<file path="src/rtl/frame_flash_filter_if.sv">
// Pixel-side bundle of the frame flash filter: object-mux pixel in, timing and
// game-state levels in, filtered pixel and flash indicator out.
interface frame_flash_filter_if;
  logic [7:0] RGBIn;
  logic       displayActive;
  logic       startOfFrame;
  logic       win;
  logic       lose;
  logic [7:0] RGBOut;
  logic       flashActive;

  modport master (
    output RGBIn, displayActive, startOfFrame, win, lose,
    input  RGBOut, flashActive
  );

  modport slave (
    input  RGBIn, displayActive, startOfFrame, win, lose,
    output RGBOut, flashActive
  );
endinterface

</file>
<file path="src/rtl/frame_flash_filter.sv">
// End-of-game screen effect: flashes the picture inverted/normal for a fixed
// number of frame phases after a win or lose, then holds normal (win) or dim (lose).
module frame_flash_filter #(
  parameter int TOGGLE_FRAMES = 4,
  parameter int FLASH_TOGGLES = 6
) (
  input logic                 clk,
  input logic                 resetN,
  frame_flash_filter_if.slave bus
);

  typedef enum logic [1:0] {IDLE, FLASH, END} state_t;
  typedef enum logic [1:0] {MODE_PASS, MODE_INVERT, MODE_DIM} mode_t;
  typedef enum logic {CAUSE_WIN, CAUSE_LOSE} cause_t;

  localparam logic [3:0] FRAME_LAST  = 4'(TOGGLE_FRAMES - 1);
  localparam logic [3:0] TOGGLE_LAST = 4'(FLASH_TOGGLES - 1);

  state_t     state, stateNext;
  cause_t     cause, causeNext;
  mode_t      mode;
  logic [3:0] frameCnt, frameCntNext;
  logic [3:0] toggleCnt, toggleCntNext;
  logic       invertPhase, invertPhaseNext;
  logic       winD, loseD;
  logic       winRise, loseRise;
  logic [7:0] pixelNext;

  assign winRise  = bus.win & ~winD;
  assign loseRise = bus.lose & ~loseD;

  always_ff @(posedge clk) begin
    if (!resetN) begin
      state       <= IDLE;
      cause       <= CAUSE_WIN;
      frameCnt    <= 4'd0;
      toggleCnt   <= 4'd0;
      invertPhase <= 1'b0;
      winD        <= 1'b0;
      loseD       <= 1'b0;
    end else begin
      state       <= stateNext;
      cause       <= causeNext;
      frameCnt    <= frameCntNext;
      toggleCnt   <= toggleCntNext;
      invertPhase <= invertPhaseNext;
      winD        <= bus.win;
      loseD       <= bus.lose;
    end
  end

  // Releasing both game levels always wins over a frame event in the same cycle.
  always_comb begin
    stateNext       = state;
    causeNext       = cause;
    frameCntNext    = frameCnt;
    toggleCntNext   = toggleCnt;
    invertPhaseNext = invertPhase;
    mode            = MODE_PASS;

    case (state)
      IDLE: begin
        if (winRise || loseRise) begin
          stateNext       = FLASH;
          causeNext       = winRise ? CAUSE_WIN : CAUSE_LOSE;
          frameCntNext    = 4'd0;
          toggleCntNext   = 4'd0;
          invertPhaseNext = 1'b1;
        end
      end

      FLASH: begin
        mode = invertPhase ? MODE_INVERT : MODE_PASS;
        if (!bus.win && !bus.lose) begin
          stateNext       = IDLE;
          frameCntNext    = 4'd0;
          toggleCntNext   = 4'd0;
          invertPhaseNext = 1'b0;
        end else if (bus.startOfFrame) begin
          if (frameCnt < FRAME_LAST) begin
            frameCntNext = frameCnt + 4'd1;
          end else begin
            frameCntNext    = 4'd0;
            invertPhaseNext = ~invertPhase;
            if (toggleCnt == TOGGLE_LAST) begin
              stateNext = END;
            end else begin
              toggleCntNext = toggleCnt + 4'd1;
            end
          end
        end
      end

      END: begin
        mode = (cause == CAUSE_WIN) ? MODE_PASS : MODE_DIM;
        if (!bus.win && !bus.lose) begin
          stateNext       = IDLE;
          frameCntNext    = 4'd0;
          toggleCntNext   = 4'd0;
          invertPhaseNext = 1'b0;
        end
      end

      default: stateNext = IDLE;
    endcase
  end

  // DIM halves each RGB332 field independently so colours never bleed across fields.
  always_comb begin
    pixelNext = 8'h00;
    if (bus.displayActive) begin
      case (mode)
        MODE_INVERT: pixelNext = ~bus.RGBIn;
        MODE_DIM:    pixelNext = {1'b0, bus.RGBIn[7:6], 1'b0, bus.RGBIn[4:3], 1'b0, bus.RGBIn[1]};
        default:     pixelNext = bus.RGBIn;
      endcase
    end
  end

  always_ff @(posedge clk) begin
    if (!resetN) begin
      bus.RGBOut <= 8'h00;
    end else begin
      bus.RGBOut <= pixelNext;
    end
  end

  assign bus.flashActive = (state == FLASH);

endmodule

</file>
<file path="src/flat_wrapper.sv">
// flat-port wrapper written by rule: the top's interface ports become plain ports
module frame_flash_filter_flat 
#(
  parameter int TOGGLE_FRAMES = 4,
  parameter int FLASH_TOGGLES = 6
)
  (clk, resetN, bus_RGBIn, bus_displayActive, bus_startOfFrame, bus_win, bus_lose, bus_RGBOut, bus_flashActive);
  frame_flash_filter_if bus_i ();
  input logic clk;
  input logic resetN;
  input wire logic [$bits(bus_i.RGBIn)-1:0] bus_RGBIn;
  input wire logic [$bits(bus_i.displayActive)-1:0] bus_displayActive;
  input wire logic [$bits(bus_i.startOfFrame)-1:0] bus_startOfFrame;
  input wire logic [$bits(bus_i.win)-1:0] bus_win;
  input wire logic [$bits(bus_i.lose)-1:0] bus_lose;
  output wire logic [$bits(bus_i.RGBOut)-1:0] bus_RGBOut;
  output wire logic [$bits(bus_i.flashActive)-1:0] bus_flashActive;
  assign bus_i.RGBIn = bus_RGBIn;
  assign bus_i.displayActive = bus_displayActive;
  assign bus_i.startOfFrame = bus_startOfFrame;
  assign bus_i.win = bus_win;
  assign bus_i.lose = bus_lose;
  assign bus_RGBOut = bus_i.RGBOut;
  assign bus_flashActive = bus_i.flashActive;
  frame_flash_filter #(.TOGGLE_FRAMES(TOGGLE_FRAMES), .FLASH_TOGGLES(FLASH_TOGGLES)) u_core (.clk(clk), .resetN(resetN), .bus(bus_i));
endmodule
</file>
<file path="config.mk">
export PLATFORM = ihp-sg13g2
export DESIGN_NAME = frame_flash_filter_flat
export DESIGN_NICKNAME = d
export VERILOG_FILES = /design/src/rtl/frame_flash_filter_if.sv /design/src/rtl/frame_flash_filter.sv /design/src/flat_wrapper.sv
export SDC_FILE = /design/constraint.sdc
export NUM_CORES = 1
export LEC_CHECK = 0
export BUFFER_PORTS_ARGS = -buffer_cell sg13g2_buf_2
export CAP_MARGIN = 0
export CELL_PAD_IN_SITES_DETAIL_PLACEMENT = 1
export CELL_PAD_IN_SITES_GLOBAL_PLACEMENT = 2
export CORE_MARGIN = 20
export CORE_UTILIZATION = 40
export CTS_BUF_LIST = sg13g2_buf_8
export DETAILED_ROUTE_END_ITERATION = 6
export GPL_TIMING_DRIVEN = 0
export PLACE_DENSITY_LB_ADDON = 0.2
export SYNTH_ARGS = -nofsm -noshare
export SYNTH_HDL_FRONTEND = slang
export SYNTH_SLANG_ARGS = --single-unit
</file>
<file path="constraint.sdc">
create_clock -name clk -period 3.15 [get_ports clk]
set_clock_uncertainty 0.15 [all_clocks]
set_input_delay 0.4725 -clock clk [delete_from_list [all_inputs] [get_ports clk]]
set_output_delay 0.4725 -clock clk [all_outputs]
set_load 0.005 [all_outputs]
</file>
-- After elaboration in Yosys (flattened, before gate mapping)
Index checks and enable logic that the tools add are counted.
- $add $sub $neg: 2
- order comparisons: 1
- equal/unequal tests: 11
- multiplexer cells: 29
- bitwise operators: 6
- reductions and logical operators: 12
- operators with widths (operator ; count):
    two-way mux 4 bit ; 9
    case mux 4 bit (3 select lines) ; 2
    case mux 8 bit (2 select lines) ; 1
    two-way mux 2 bit ; 7
    AND reduction 5 bit ; 2
    inequality test 3 x 2 -> 1 bit, second input constant ; 3
    adder 4 x 1 -> 4 bit, second input constant ; 2
    inverter 8 bit ; 1
    two-way mux 1 bit ; 7
    case mux 2 bit (3 select lines) ; 1
    AND reduction 6 bit ; 1
    == test 2 x 1 -> 1 bit, second input constant ; 2
    == test 2 bit, second input constant ; 2
    == test 4 x 3 -> 1 bit, second input constant ; 1
    less-than comparator 4 x 2 -> 1 bit, second input constant ; 1
    inequality test 2 x 1 -> 1 bit, second input constant ; 2
    case mux 2 bit (2 select lines) ; 1
    AND reduction 2 bit ; 2
    AND reduction 4 bit ; 1
    inequality test 3 x 1 -> 1 bit, second input constant ; 1
    inverter 1 bit ; 3
    case mux 1 bit (3 select lines) ; 1
    nonzero test 3 bit ; 1
    AND 1 bit ; 2
    other kinds (4) ; 5
- bits in registers: 22
- bits of input ports: 14
- word-level logic and storage cells: 69

-- Logic depth before layout (Yosys ltp)
Gate-level depths: netlist of the first run.
- depth in word-level cells: 6
- depth in mapped cells: 7
- depth with buffers taken out: 5

-- Worst setup path after synthesis of the first run
OpenSTA, ideal clock, no wires.
- path type: input to register
- start: input bus_win
- end: register u_core.toggleCnt[0]
- library setup time: 0.126 ns
- data arrival time: 0.977 ns
- data required time: 2.874 ns
- path slack: 1.897 ns
- stages: 4
- path buffers: 0
- cells stage by stage: o21ai_1 -> nor2_1 -> a221oi_1 -> o21ai_1
- word-level cells in the longest chain between the ends: 4
- ends and longest elaborated chain (what ; line ; source):
    from (decl) ; flat_wrapper.sv:14 ; input wire logic [$bits(bus_i.win)-1:0] bus_win;
    AND 1 bit / zero test 1 bit (equally long branches) ; frame_flash_filter.sv:29, frame_flash_filter.sv:74, frame_flash_filter.sv:96 ;
    logical OR 1 bit / logical AND 1 bit (equally long branches) ; frame_flash_filter.sv:63, frame_flash_filter.sv:74, frame_flash_filter.sv:96 ;
    inequality test 2 x 1 -> 1 bit (no line), or another cell as far along ; -- ;
    AND reduction 6 bit (no line) / case mux 4 bit (3 select lines) (equally long branches) ; -- ;
    to (signal assigned) ; frame_flash_filter.sv:45 ; toggleCnt <= toggleCntNext;
    to (decl) ; frame_flash_filter.sv:23 ; logic [3:0] toggleCnt, toggleCntNext;
Parallel ways exist; a longest one is shown, timed or not.
A chain may end at the register's enable or synchronous reset.

-- Final worst setup path of the first run
- start: register u_core.state[0]
- end: output bus_flashActive
- word-level cells in the longest chain between the ends: 1
- ends and longest elaborated chain (what ; line ; source):
    from (decl) ; frame_flash_filter.sv:19 ; state_t state, stateNext;
    from (signal assigned) ; frame_flash_filter.sv:42 ; state <= stateNext;
    == test 2 x 1 -> 1 bit ; frame_flash_filter.sv:128 ; assign bus.flashActive = (state == FLASH);
    to (decl) ; flat_wrapper.sv:17 ; output wire logic [$bits(bus_i.flashActive)-1:0] bus_flashActive;
Every way passes these cells.

==> results of run 1 <==
[worst min-delay path by stage]
stage | from | endpoint | slack (ps)
floorplan | u_core.invertPhase | u_core.invertPhase | 130
global placement | u_core.frameCnt[1] | u_core.frameCnt[1] | 170
detailed placement | u_core.invertPhase | u_core.invertPhase | 170
CTS | u_core.invertPhase | u_core.invertPhase | 180
global route | u_core.toggleCnt[3] | u_core.toggleCnt[3] | 210
finish | u_core.toggleCnt[3] | u_core.toggleCnt[3] | 180
[stage by stage]
| stage | worst slack (ps) | power [mW] | instance area (sq um) |
|---|---|---|---|
| CTS | 1693 | 0.6071 | 2537 |
| global placement | 1620 | 0.4198 | 2397 |
| global route | 1631 | 0.6247 | 2537 |
| detailed placement | 1597 | 0.4223 | 2419 |
| floorplan | 1897 | 0.3998 | 2197 |
| finish | 1702 | 0.6011 | 2537 |
[metal layers]
layer   vias up  wire length [microns]
Metal3       15                   1712
Metal2      432                   2266
Metal4        0                     49
Metal1      535                      -
Metal5        -                      0
[flip-flops by register name (all words and copies together), names as in the netlist]
signal / cells
u_core.bus.RGBOut: 8
u_core.cause: 1
u_core.frameCnt: 2
u_core.invertPhase: 1
u_core.loseD: 1
u_core.state: 2
u_core.toggleCnt: 4
u_core.winD: 1
[Yosys cell counts (3+ instances only)]
cell type and number:
nand2b_1 3, nor2_1 9, o21ai_1 10, and2_1 7, nor3_1 4, nand2_1 11, nand3_1 5, dfrbpq_1 20
a21oi_1 12, mux2_1 9, inv_1 9, nor2b_1 5, nand3b_1 3, a221oi_1 3
[power by group]
part	internal (mW)	total, mW	switching (mW)
logic	0.0287	0.0600	0.0313
clock network	0.117	0.181	0.0643
registers	0.357	0.360	0.00279
total	0.503	0.601	0.0983
[worst max-delay path, cell delays in order, from the launching register on]
cell	delay, ps
dfrbpq_1	180
buf_8	80
buf_1	150
nand2b_2	140
inv_2	50
buf_2	80
[final cells by class]
| class | count | area share [%] |
|---|---|---|
| plain buffers | 3 | 2.074 |
| clock buffers | 5 | 4.650 |
| multi-input cells | 94 | 37.98 |
| repair buffers | 25 | 8.727 |
| tie cells | 20 | 5.722 |
| flip-flops and latches | 20 | 38.63 |
| inverters | 10 | 2.217 |
[cell usage in the layout, fill, tap and decap left out, types with 2 or more instances in the layout]
cell / count
a21oi_1: 12
a221oi_1: 3
a22oi_1: 2
and2_1: 7
and3_1: 2
buf_1: 3
buf_2: 22
buf_4: 2
buf_8: 6
dfrbpq_1: 20
inv_1: 9
mux2_1: 9
nand2_1: 11
nand2b_1: 3
nand2b_2: 2
nand3_1: 5
nand3b_1: 3
nor2_1: 9
nor2b_1: 5
nor3_1: 4
o21ai_1: 10
or2_1: 2
tiehi: 20
[logic make-up (layout without fill, tap and decap cells)]
logic type             Yosys count  in the layout  synth area share [%]
AOI/OAI and AO/OA               28             28                 13.48
buffers and inverters           13             43                 5.287
DFF                             20             20                 47.58
muxes                            9              9                 7.930
other                            1             20                0.3524
and+or+nand+nor                 57             57                 25.38
==> flow_metrics.env, run 1 <==
export IMPL_outcome="finished clean"
export IMPL_clock_latency_ps=140
export IMPL_report_final_slew_viol_count=0
export IMPL_tap_cells=0
export IMPL_rsz0062_at_grt="no"
export IMPL_grt_overflow_total=0
export IMPL_avgSynthCellArea_sq_um=16.09
export IMPL_maxSlewHeadroom_pct=88.24
export IMPL_track_usage_pct=4.890
export IMPL_post_route_min_period_ps=1448
export IMPL_leakagePower_nw=139.1
export IMPL_root_buffer="buf_8"
export IMPL_max_freq_mhz=690.5
export IMPL_min_path_type="reg -> reg"
export IMPL_whs_path_depth=2
export IMPL_cp_max_fo=8
export IMPL_die_area_sq_mm=0.01249
export IMPL_port_buffers=22
export IMPL_grt_pass1_vias=1081
export IMPL_ys_seq_area_share_pct=47.58
export IMPL_period_share_pct=45.98
export IMPL_final_cells=177
export IMPL_post_cts_setup_buffer_count=0
export IMPL_hold_ws_ps=178.2
export IMPL_synth_largest_area_cell="dfrbpq_1"
export IMPL_worst_pin_slew_ps=294.9
export IMPL_crit_type="reg -> out"
export IMPL_drc=0
export IMPL_use_metal4_pct=0
export IMPL_nFillCells=353
export IMPL_synth_seq_cells=20
export IMPL_layout_drive_gt1_share_pct=19.21
export IMPL_yosysUniqueCellTypes=27
export IMPL_vias_per_cell=5.548
export IMPL_cts_tree="built"
export IMPL_synth_top_cell_area_share_pct=47.58
export IMPL_setup_worst_path_start="u_core.state[0]"
export IMPL_cts_buffer_depth=2
export IMPL_grt_util_metal3_pct=7.184
export IMPL_critPathLaunchType="register"
export IMPL_critPathCaptureType="output port"
export IMPL_diodes=0
export IMPL_drv_cap=0
export IMPL_grt_pass1_wl_mm=6.660
export IMPL_syn_inst=128
export IMPL_first_pass_iters=4
export IMPL_place_gp_congestion=0.4965
export IMPL_hold_viol_final=0
export IMPL_row_count=18
export IMPL_reg2reg_depth=9
export IMPL_clock_sinks=20
export IMPL_p_per_area_mw_per_mm2=237.0
export IMPL_ys_warn_count=1
export IMPL_busiest_layer="Metal2"
export IMPL_nNetsFinal=193
export IMPL_chipWidth_microns=111.8
export IMPL_htree_levels=2
export IMPL_vdd_drop_max_uv=1573
export IMPL_ys_flop_type="dfrbpq_1"
export IMPL_area_growth_pct=23.17
export IMPL_r2r_end="u_core.bus.RGBOut[0]"
export IMPL_wl_mm=4.029
export IMPL_pin_count=23
export IMPL_drv_fanout=0
export IMPL_synthTopCellsByArea="dfrbpq_1 48%, mux2_1 7.9%, a21oi_1 5.3%"
export IMPL_critPathRequiredTime_ps=2530
export IMPL_antenna_found_initial=0
export IMPL_r2r_slack_ps=1730
export IMPL_clk_pin_slew_ps=20
export IMPL_critPathCapture="bus_flashActive"
export IMPL_use_metal2_pct=13.19
export IMPL_cts_buffers=5
export IMPL_post_cts_resized=0
export IMPL_finalSetupViolations=0
export IMPL_ant_nets=0
export IMPL_core_sq_mm=0.004866
export IMPL_holdBufCountCts=0
export IMPL_num_vias=982
export IMPL_start_util_pct=42.32
export IMPL_drt_initial_drc_count=41
export IMPL_tns_ps=0
export IMPL_grt_max_degree=9
export IMPL_dp_hpwl_mm=3.247
export IMPL_multi_input_area_sq_um=963.4
export IMPL_final_core_utilization_pct=52.13
export IMPL_crit_arrival_ps=830
export IMPL_r2r_start="u_core.state[0]"
export IMPL_syn_cell_area_sq_mm=0.002059
export IMPL_die_y_microns=111.8
export IMPL_final_seq_area_sq_um=979.8
export IMPL_placed_cells=172
export IMPL_wl_per_cell_microns=22.76
Power figures use the tool's default switching activity.
==> run 2, diff against run 1 <==
CORE_UTILIZATION = 37   (was 40)
clock period = 1.5 ns   (was 3.15 ns; I/O delays follow)
==> run 2 against run 1 <==
Compared with the run above: sequential share of layout area hardly changed; critical path type is now reg -> reg; die area is 5.2% higher; global-route usage is 0.11 points lower; wire length is 3.8% higher; largest cell class unchanged; via count is 0.41% higher.
==> flow_metrics.env, run 2 (synthesis gave the netlist of run 1 again) <==
export IMPL_switching_power_mw=0.2142
export IMPL_nFillCells=386
export IMPL_report_final_slew_viol_count=0
export IMPL_wirelength_metal2_mm=2.459
export IMPL_nNetsFinal=193
export IMPL_worst_pin_slew_ps=295.1
export IMPL_die_area_sq_mm=0.01313
export IMPL_area_growth_pct=23.26
export IMPL_mostFrequentLayoutCells="23 x buf_2, 20 x dfrbpq_1, 20 x tiehi, 12 x a21oi_1, 11 x nand2_1"
export IMPL_cts_buffer_depth=2
export IMPL_critPathCaptureType="register"
export IMPL_sw_frac_of_total_pct=16.86
export IMPL_mostFrequentLayoutCell="buf_2"
export IMPL_clock_latency_ps=140
export IMPL_hold_path_end="u_core.winD"
export IMPL_htree_levels=2
export IMPL_hold_ws_ps=115.4
export IMPL_critPathLaunchType="register"
export IMPL_maxSlewHeadroom_pct=88.23
export IMPL_chipWidth_microns=114.6
export IMPL_track_usage_pct=4.777
export IMPL_outcome="finished clean"
export IMPL_vias_per_cell=5.571
export IMPL_grt_overflow_total=0
export IMPL_r2r_slack_ps=140
export IMPL_largest_reg_flops=8
export IMPL_wl_per_cell_microns=23.63
export IMPL_crit_arrival_ps=1210
export IMPL_whs_path_depth=2
export IMPL_die_y_microns=114.6
export IMPL_max_freq_mhz=734.7
export IMPL_reg2reg_depth=8
export IMPL_dp_hpwl_mm=3.344
export IMPL_tap_cells=0
export IMPL_cts_buffers=5
export IMPL_grt_pass1_vias=1063
export IMPL_crit_chain="buf_1 > nand3b_1 > buf_4 > buf_2 > o21ai_1 > buf_4 > mux2_1 > a21oi_1"
export IMPL_wl_metal3_mm=1.686
export IMPL_pin_count=23
export IMPL_diodes=0
export IMPL_antenna_found_initial=0
export IMPL_root_buffer="buf_8"
export IMPL_clock_power_share_pct=30.4
export IMPL_min_delay_start="bus_win"
export IMPL_p_int_mw=1.056
export IMPL_tns_ps=0
export IMPL_first_pass_iters=4
export IMPL_r2r_start="u_core.state[1]"
export IMPL_r2r_end="u_core.bus.RGBOut[5]"
export IMPL_crit_top_cell="buf_4"
export IMPL_crit_type="reg -> reg"
export IMPL_clk_pin_slew_ps=30
export IMPL_hold_viol_final=0
export IMPL_p_seq_share_pct=59.6
export IMPL_start_util_pct=38.54
export IMPL_min_path_type="in -> reg"
export IMPL_drv_cap=0
export IMPL_dpl_instance_area_sq_mm=0.002419
export IMPL_post_cts_setup_buffer_count=0
export IMPL_port_buffers=22
export IMPL_combPwrFrac_pct=10.0
export IMPL_wl_mm=4.183
export IMPL_critPathRequiredTime_ps=1350
export IMPL_clock_sinks=20
export IMPL_post_route_min_period_ps=1361
export IMPL_drt_initial_drc_count=53
export IMPL_num_vias=986
export IMPL_ant_nets=0
export IMPL_slowest_delay_ps=190
export IMPL_rsz0062_at_grt="no"
export IMPL_grt_pass1_wl_mm=6.804
export IMPL_leakagePower_nw=171.2
export IMPL_biggestRegsByFlops="u_core.bus.RGBOut (8), u_core.toggleCnt (4)"
export IMPL_drv_fanout=0
export IMPL_vdd_drop_max_uv=3068
export IMPL_final_area_sq_mm=0.002538
export IMPL_core_sq_mm=0.005343
export IMPL_p_per_area_mw_per_mm2=500.5
export IMPL_cts_tree="built"
export IMPL_wl_metal4_microns=37
export IMPL_place_gp_congestion=0.4672
export IMPL_cp_slowest_cell="dfrbpq_1"
export IMPL_largest_register="u_core.bus.RGBOut"
export IMPL_drc=0
export IMPL_period_share_pct=90.73
export IMPL_cp_max_fo=8
export IMPL_finalSetupViolations=0
export IMPL_grt_max_degree=9
export IMPL_row_count=19
export IMPL_layout_drive_gt1_share_pct=19.77
## run 2: cell count changes in the layout (fill, tap and decap cells not counted)
cell   change
buf_1      -1
buf_2      +1
## run 2: through the flow
step | util, % | setup WS [ps] | total power [mW] | cells
2_1_floorplan | - | 477.7 | 0.8395 | 147
3_3_place_gp | 44.86 | 176.1 | 0.8821 | 169
3_5_place_dp | 45.26 | 100.5 | 0.8886 | 172
4_1_cts | 47.47 | 84.34 | 1.281 | 177
5_1_grt | 47.50 | 68.99 | 1.318 | 177
6_report | 47.50 | 139.0 | 1.270 | 177
## run 2: routing by layer
layer	part of all wire, %	up-vias	track usage (%)
Metal1	-	534	-
Metal2	59	441	13.09
Metal3	40	11	6.819
Metal4	0.88	0	0
Metal5	0	-	0
## run 2: layout make-up
| class | count | area, sq um | area share, % |
|---|---|---|---|
| plain buffers | 3 | 52.62 | 2.073 |
| flip-flops and latches | 20 | 979.8 | 38.60 |
| inverters | 10 | 56.25 | 2.216 |
| repair buffers | 25 | 223.2 | 8.792 |
| clock buffers | 5 | 117.9 | 4.646 |
| multi-input cells | 94 | 963.4 | 37.96 |
| tie cells | 20 | 145.2 | 5.718 |
## run 2: worst max-delay path by stage
stage | start | depth (start not counted) | end | slack, ps
floorplan | u_core.state[1] | 5 | u_core.frameCnt[1] | 480
global route | u_core.state[1] | 8 | u_core.bus.RGBOut[2] | 70
CTS | u_core.state[1] | 8 | u_core.bus.RGBOut[5] | 80
finish | u_core.state[1] | 8 | u_core.bus.RGBOut[5] | 140
detailed placement | u_core.state[1] | 8 | u_core.bus.RGBOut[5] | 100
global placement | bus_win | 5 | u_core.toggleCnt[1] | 180
## run 2: worst max-delay path, delay by kind of cell (launching register included)
family,cells,cell delay [ps]
AOI/OAI and AO/OA,2,150
buffers and inverters,4,480
DFF,1,190
muxes,1,120
and+or+nand+nor,1,120
## run 2: repair_timing
item	CTS	global route
gates resized for setup	0	1
hold buffers	0	0
setup endpoints to repair	0	2
## run 2: power groups by stage
stage	sequential, mW	clock (mW)	combinational [mW]
CTS	0.757	0.397	0.127
detailed placement	0.763	0	0.126
finish	0.757	0.387	0.127
floorplan	0.761	0	0.0783
global placement	0.762	0	0.120
global route	0.758	0.419	0.141
==> run 3, diff against run 2 <==
BUFFER_PORTS_ARGS = -buffer_cell sg13g2_buf_1   (was -buffer_cell sg13g2_buf_2)
==> run 3 against run 2 <==
Compared with the run above: core utilization decreased by 0.78 points; fmax shrank 2.3%; critical path depth is the same; wire length decreased by 1.4%; worst hold slack improved by 14 ps; sequential power is essentially flat; count of clock-buffer cells in the layout unchanged; worst setup slack worse by 33 ps; register-to-register slack worse by 30 ps; die area stayed put; combinational power decreased by 6%; largest cell class unchanged.
==> flow_metrics.env, run 3 (synthesis gave the netlist of run 1 again) <==
export IMPL_drv_fanout=0
export IMPL_drt_initial_drc_count=45
export IMPL_grt_pass1_wl_mm=6.415
export IMPL_r2r_end="u_core.bus.RGBOut[6]"
export IMPL_port_buffers=22
export IMPL_final_core_utilization_pct=46.72
export IMPL_clock_power_share_pct=30.5
export IMPL_post_cts_setup_buffer_count=0
export IMPL_min_path_type="in -> reg"
export IMPL_dp_hpwl_mm=3.219
export IMPL_cts_tree="built"
export IMPL_place_gp_congestion=0.4671
export IMPL_critPathLaunchType="register"
export IMPL_chipWidth_microns=114.6
export IMPL_htree_levels=2
export IMPL_die_y_microns=114.6
export IMPL_wl_mm=4.125
export IMPL_antenna_found_initial=0
export IMPL_die_area_sq_mm=0.01313
export IMPL_mostFrequentLayoutCells="25 x buf_1, 20 x dfrbpq_1, 20 x tiehi, 12 x a21oi_1, 11 x nand2_1"
export IMPL_cts_buffer_depth=2
export IMPL_row_count=19
export IMPL_root_buffer="buf_8"
export IMPL_critPathCaptureType="register"
export IMPL_finalSetupViolations=0
export IMPL_area_growth_pct=21.23
export IMPL_crit_chain="buf_1 > nand3b_1 > buf_4 > buf_1 > o21ai_1 > buf_4 > mux2_1 > a21oi_1"
export IMPL_ant_nets=0
export IMPL_p_seq_share_pct=60.0
export IMPL_grt_overflow_total=0
export IMPL_vdd_drop_max_uv=1749
export IMPL_max_freq_mhz=717.6
export IMPL_biggestRegsByFlops="u_core.bus.RGBOut (8), u_core.toggleCnt (4)"
export IMPL_nNetsFinal=193
export IMPL_core_sq_mm=0.005343
export IMPL_num_vias=975
export IMPL_tap_cells=0
export IMPL_wl_per_cell_microns=23.31
export IMPL_rsz0062_at_grt="no"
export IMPL_report_final_slew_viol_count=0
export IMPL_outcome="finished clean"
export IMPL_vias_per_cell=5.508
export IMPL_clock_latency_ps=140
export IMPL_post_cts_resized=0
export IMPL_holdBufCountCts=0
export IMPL_multi_input_area_sq_um=963.4
export IMPL_crit_type="reg -> reg"
export IMPL_start_util_pct=38.54
export IMPL_clock_sinks=20
export IMPL_dpl_instance_area_sq_mm=0.002379
export IMPL_period_share_pct=92.91
export IMPL_hold_viol_final=0
export IMPL_cp_max_fo=8
export IMPL_final_area_sq_mm=0.002497
export IMPL_leakagePower_nw=171.0
export IMPL_mostFrequentLayoutCell="buf_1"
export IMPL_maxSlewHeadroom_pct=87.01
export IMPL_p_int_mw=1.049
export IMPL_r2r_start="u_core.state[1]"
export IMPL_final_seq_area_sq_um=979.8
export IMPL_hold_path_end="u_core.bus.RGBOut[0]"
export IMPL_drc=0
export IMPL_drv_cap=0
export IMPL_p_total_mw=1.259
export IMPL_sw_frac_of_total_pct=16.65
export IMPL_slowest_delay_ps=180
export IMPL_first_pass_iters=4
export IMPL_layout_drive_gt1_share_pct=6.780
export IMPL_largest_register="u_core.bus.RGBOut"
export IMPL_diodes=0
export IMPL_crit_arrival_ps=1250
export IMPL_grt_pass1_vias=1036
export IMPL_whs_path_depth=3
export IMPL_post_route_min_period_ps=1394
export IMPL_reg2reg_depth=8
export IMPL_r2r_slack_ps=110
export IMPL_switching_power_mw=0.2097
export IMPL_worst_pin_slew_ps=325.6
export IMPL_largest_reg_flops=8
export IMPL_critPathRequiredTime_ps=1350
export IMPL_grt_max_degree=9
export IMPL_cp_slowest_cell="dfrbpq_1"
export IMPL_pin_count=23
export IMPL_nFillCells=395
export IMPL_min_delay_start="bus_RGBIn[1]"
export IMPL_hold_ws_ps=129.0
export IMPL_clk_pin_slew_ps=30
export IMPL_cts_buffers=5
export IMPL_p_per_area_mw_per_mm2=504.4
export IMPL_track_usage_pct=4.632
export IMPL_combPwrFrac_pct=9.5
export IMPL_tns_ps=0
-- run 3: layout make-up --
class / count / share of cell area [%]
inverters: 10 / 2.253
tie cells: 20 / 5.814
plain buffers: 3 / 2.108
clock buffers: 5 / 4.724
multi-input cells: 94 / 38.59
repair buffers: 25 / 7.267
flip-flops and latches: 20 / 39.24
-- run 3: worst max-delay path, delay by kind of cell, from the launching register on --
kind | cells | cell delay (ps)
buf+inv | 4 | 520
flops | 1 | 180
compound gates | 2 | 160
simple gates | 1 | 120
mux | 1 | 120
-- run 3: metal layers --
metal / up-vias / track usage, % / routed length (microns) / share of wire [%]
Metal5: - / 0 / 0 / 0
Metal2: 422 / 12.60 / 2467 / 60
Metal1: 539 / - / - / -
Metal4: 0 / 0.1500 / 44 / 1.1
Metal3: 14 / 6.565 / 1613 / 39
-- run 3: power by group through the flow --
stage / registers, mW / logic, mW / clock network (mW)
after global placement: 0.762 / 0.114 / 0
final: 0.756 / 0.120 / 0.384
after global routing: 0.757 / 0.135 / 0.418
after detailed placement: 0.762 / 0.119 / 0
after floorplan: 0.761 / 0.0783 / 0
after CTS: 0.756 / 0.120 / 0.397
-- run 3: how the worst max path moves through the flow --
stage	startpoint	endpoint	slack (ps)	cells after the start
floorplan	u_core.state[1]	u_core.frameCnt[1]	480	5
global placement	resetN	u_core.toggleCnt[1]	140	5
detailed placement	u_core.state[1]	u_core.bus.RGBOut[5]	120	8
CTS	u_core.state[1]	u_core.bus.RGBOut[6]	100	8
global route	u_core.state[1]	u_core.bus.RGBOut[5]	20	8
finish	u_core.state[1]	u_core.bus.RGBOut[6]	110	8
-- run 3: through the flow --
step	std cells	setup WS, ps
after floorplan	147	477.7
after global placement	169	140.9
after detailed placement	172	119.5
after CTS	177	98.09
after global routing	177	22.78
final	177	106.4
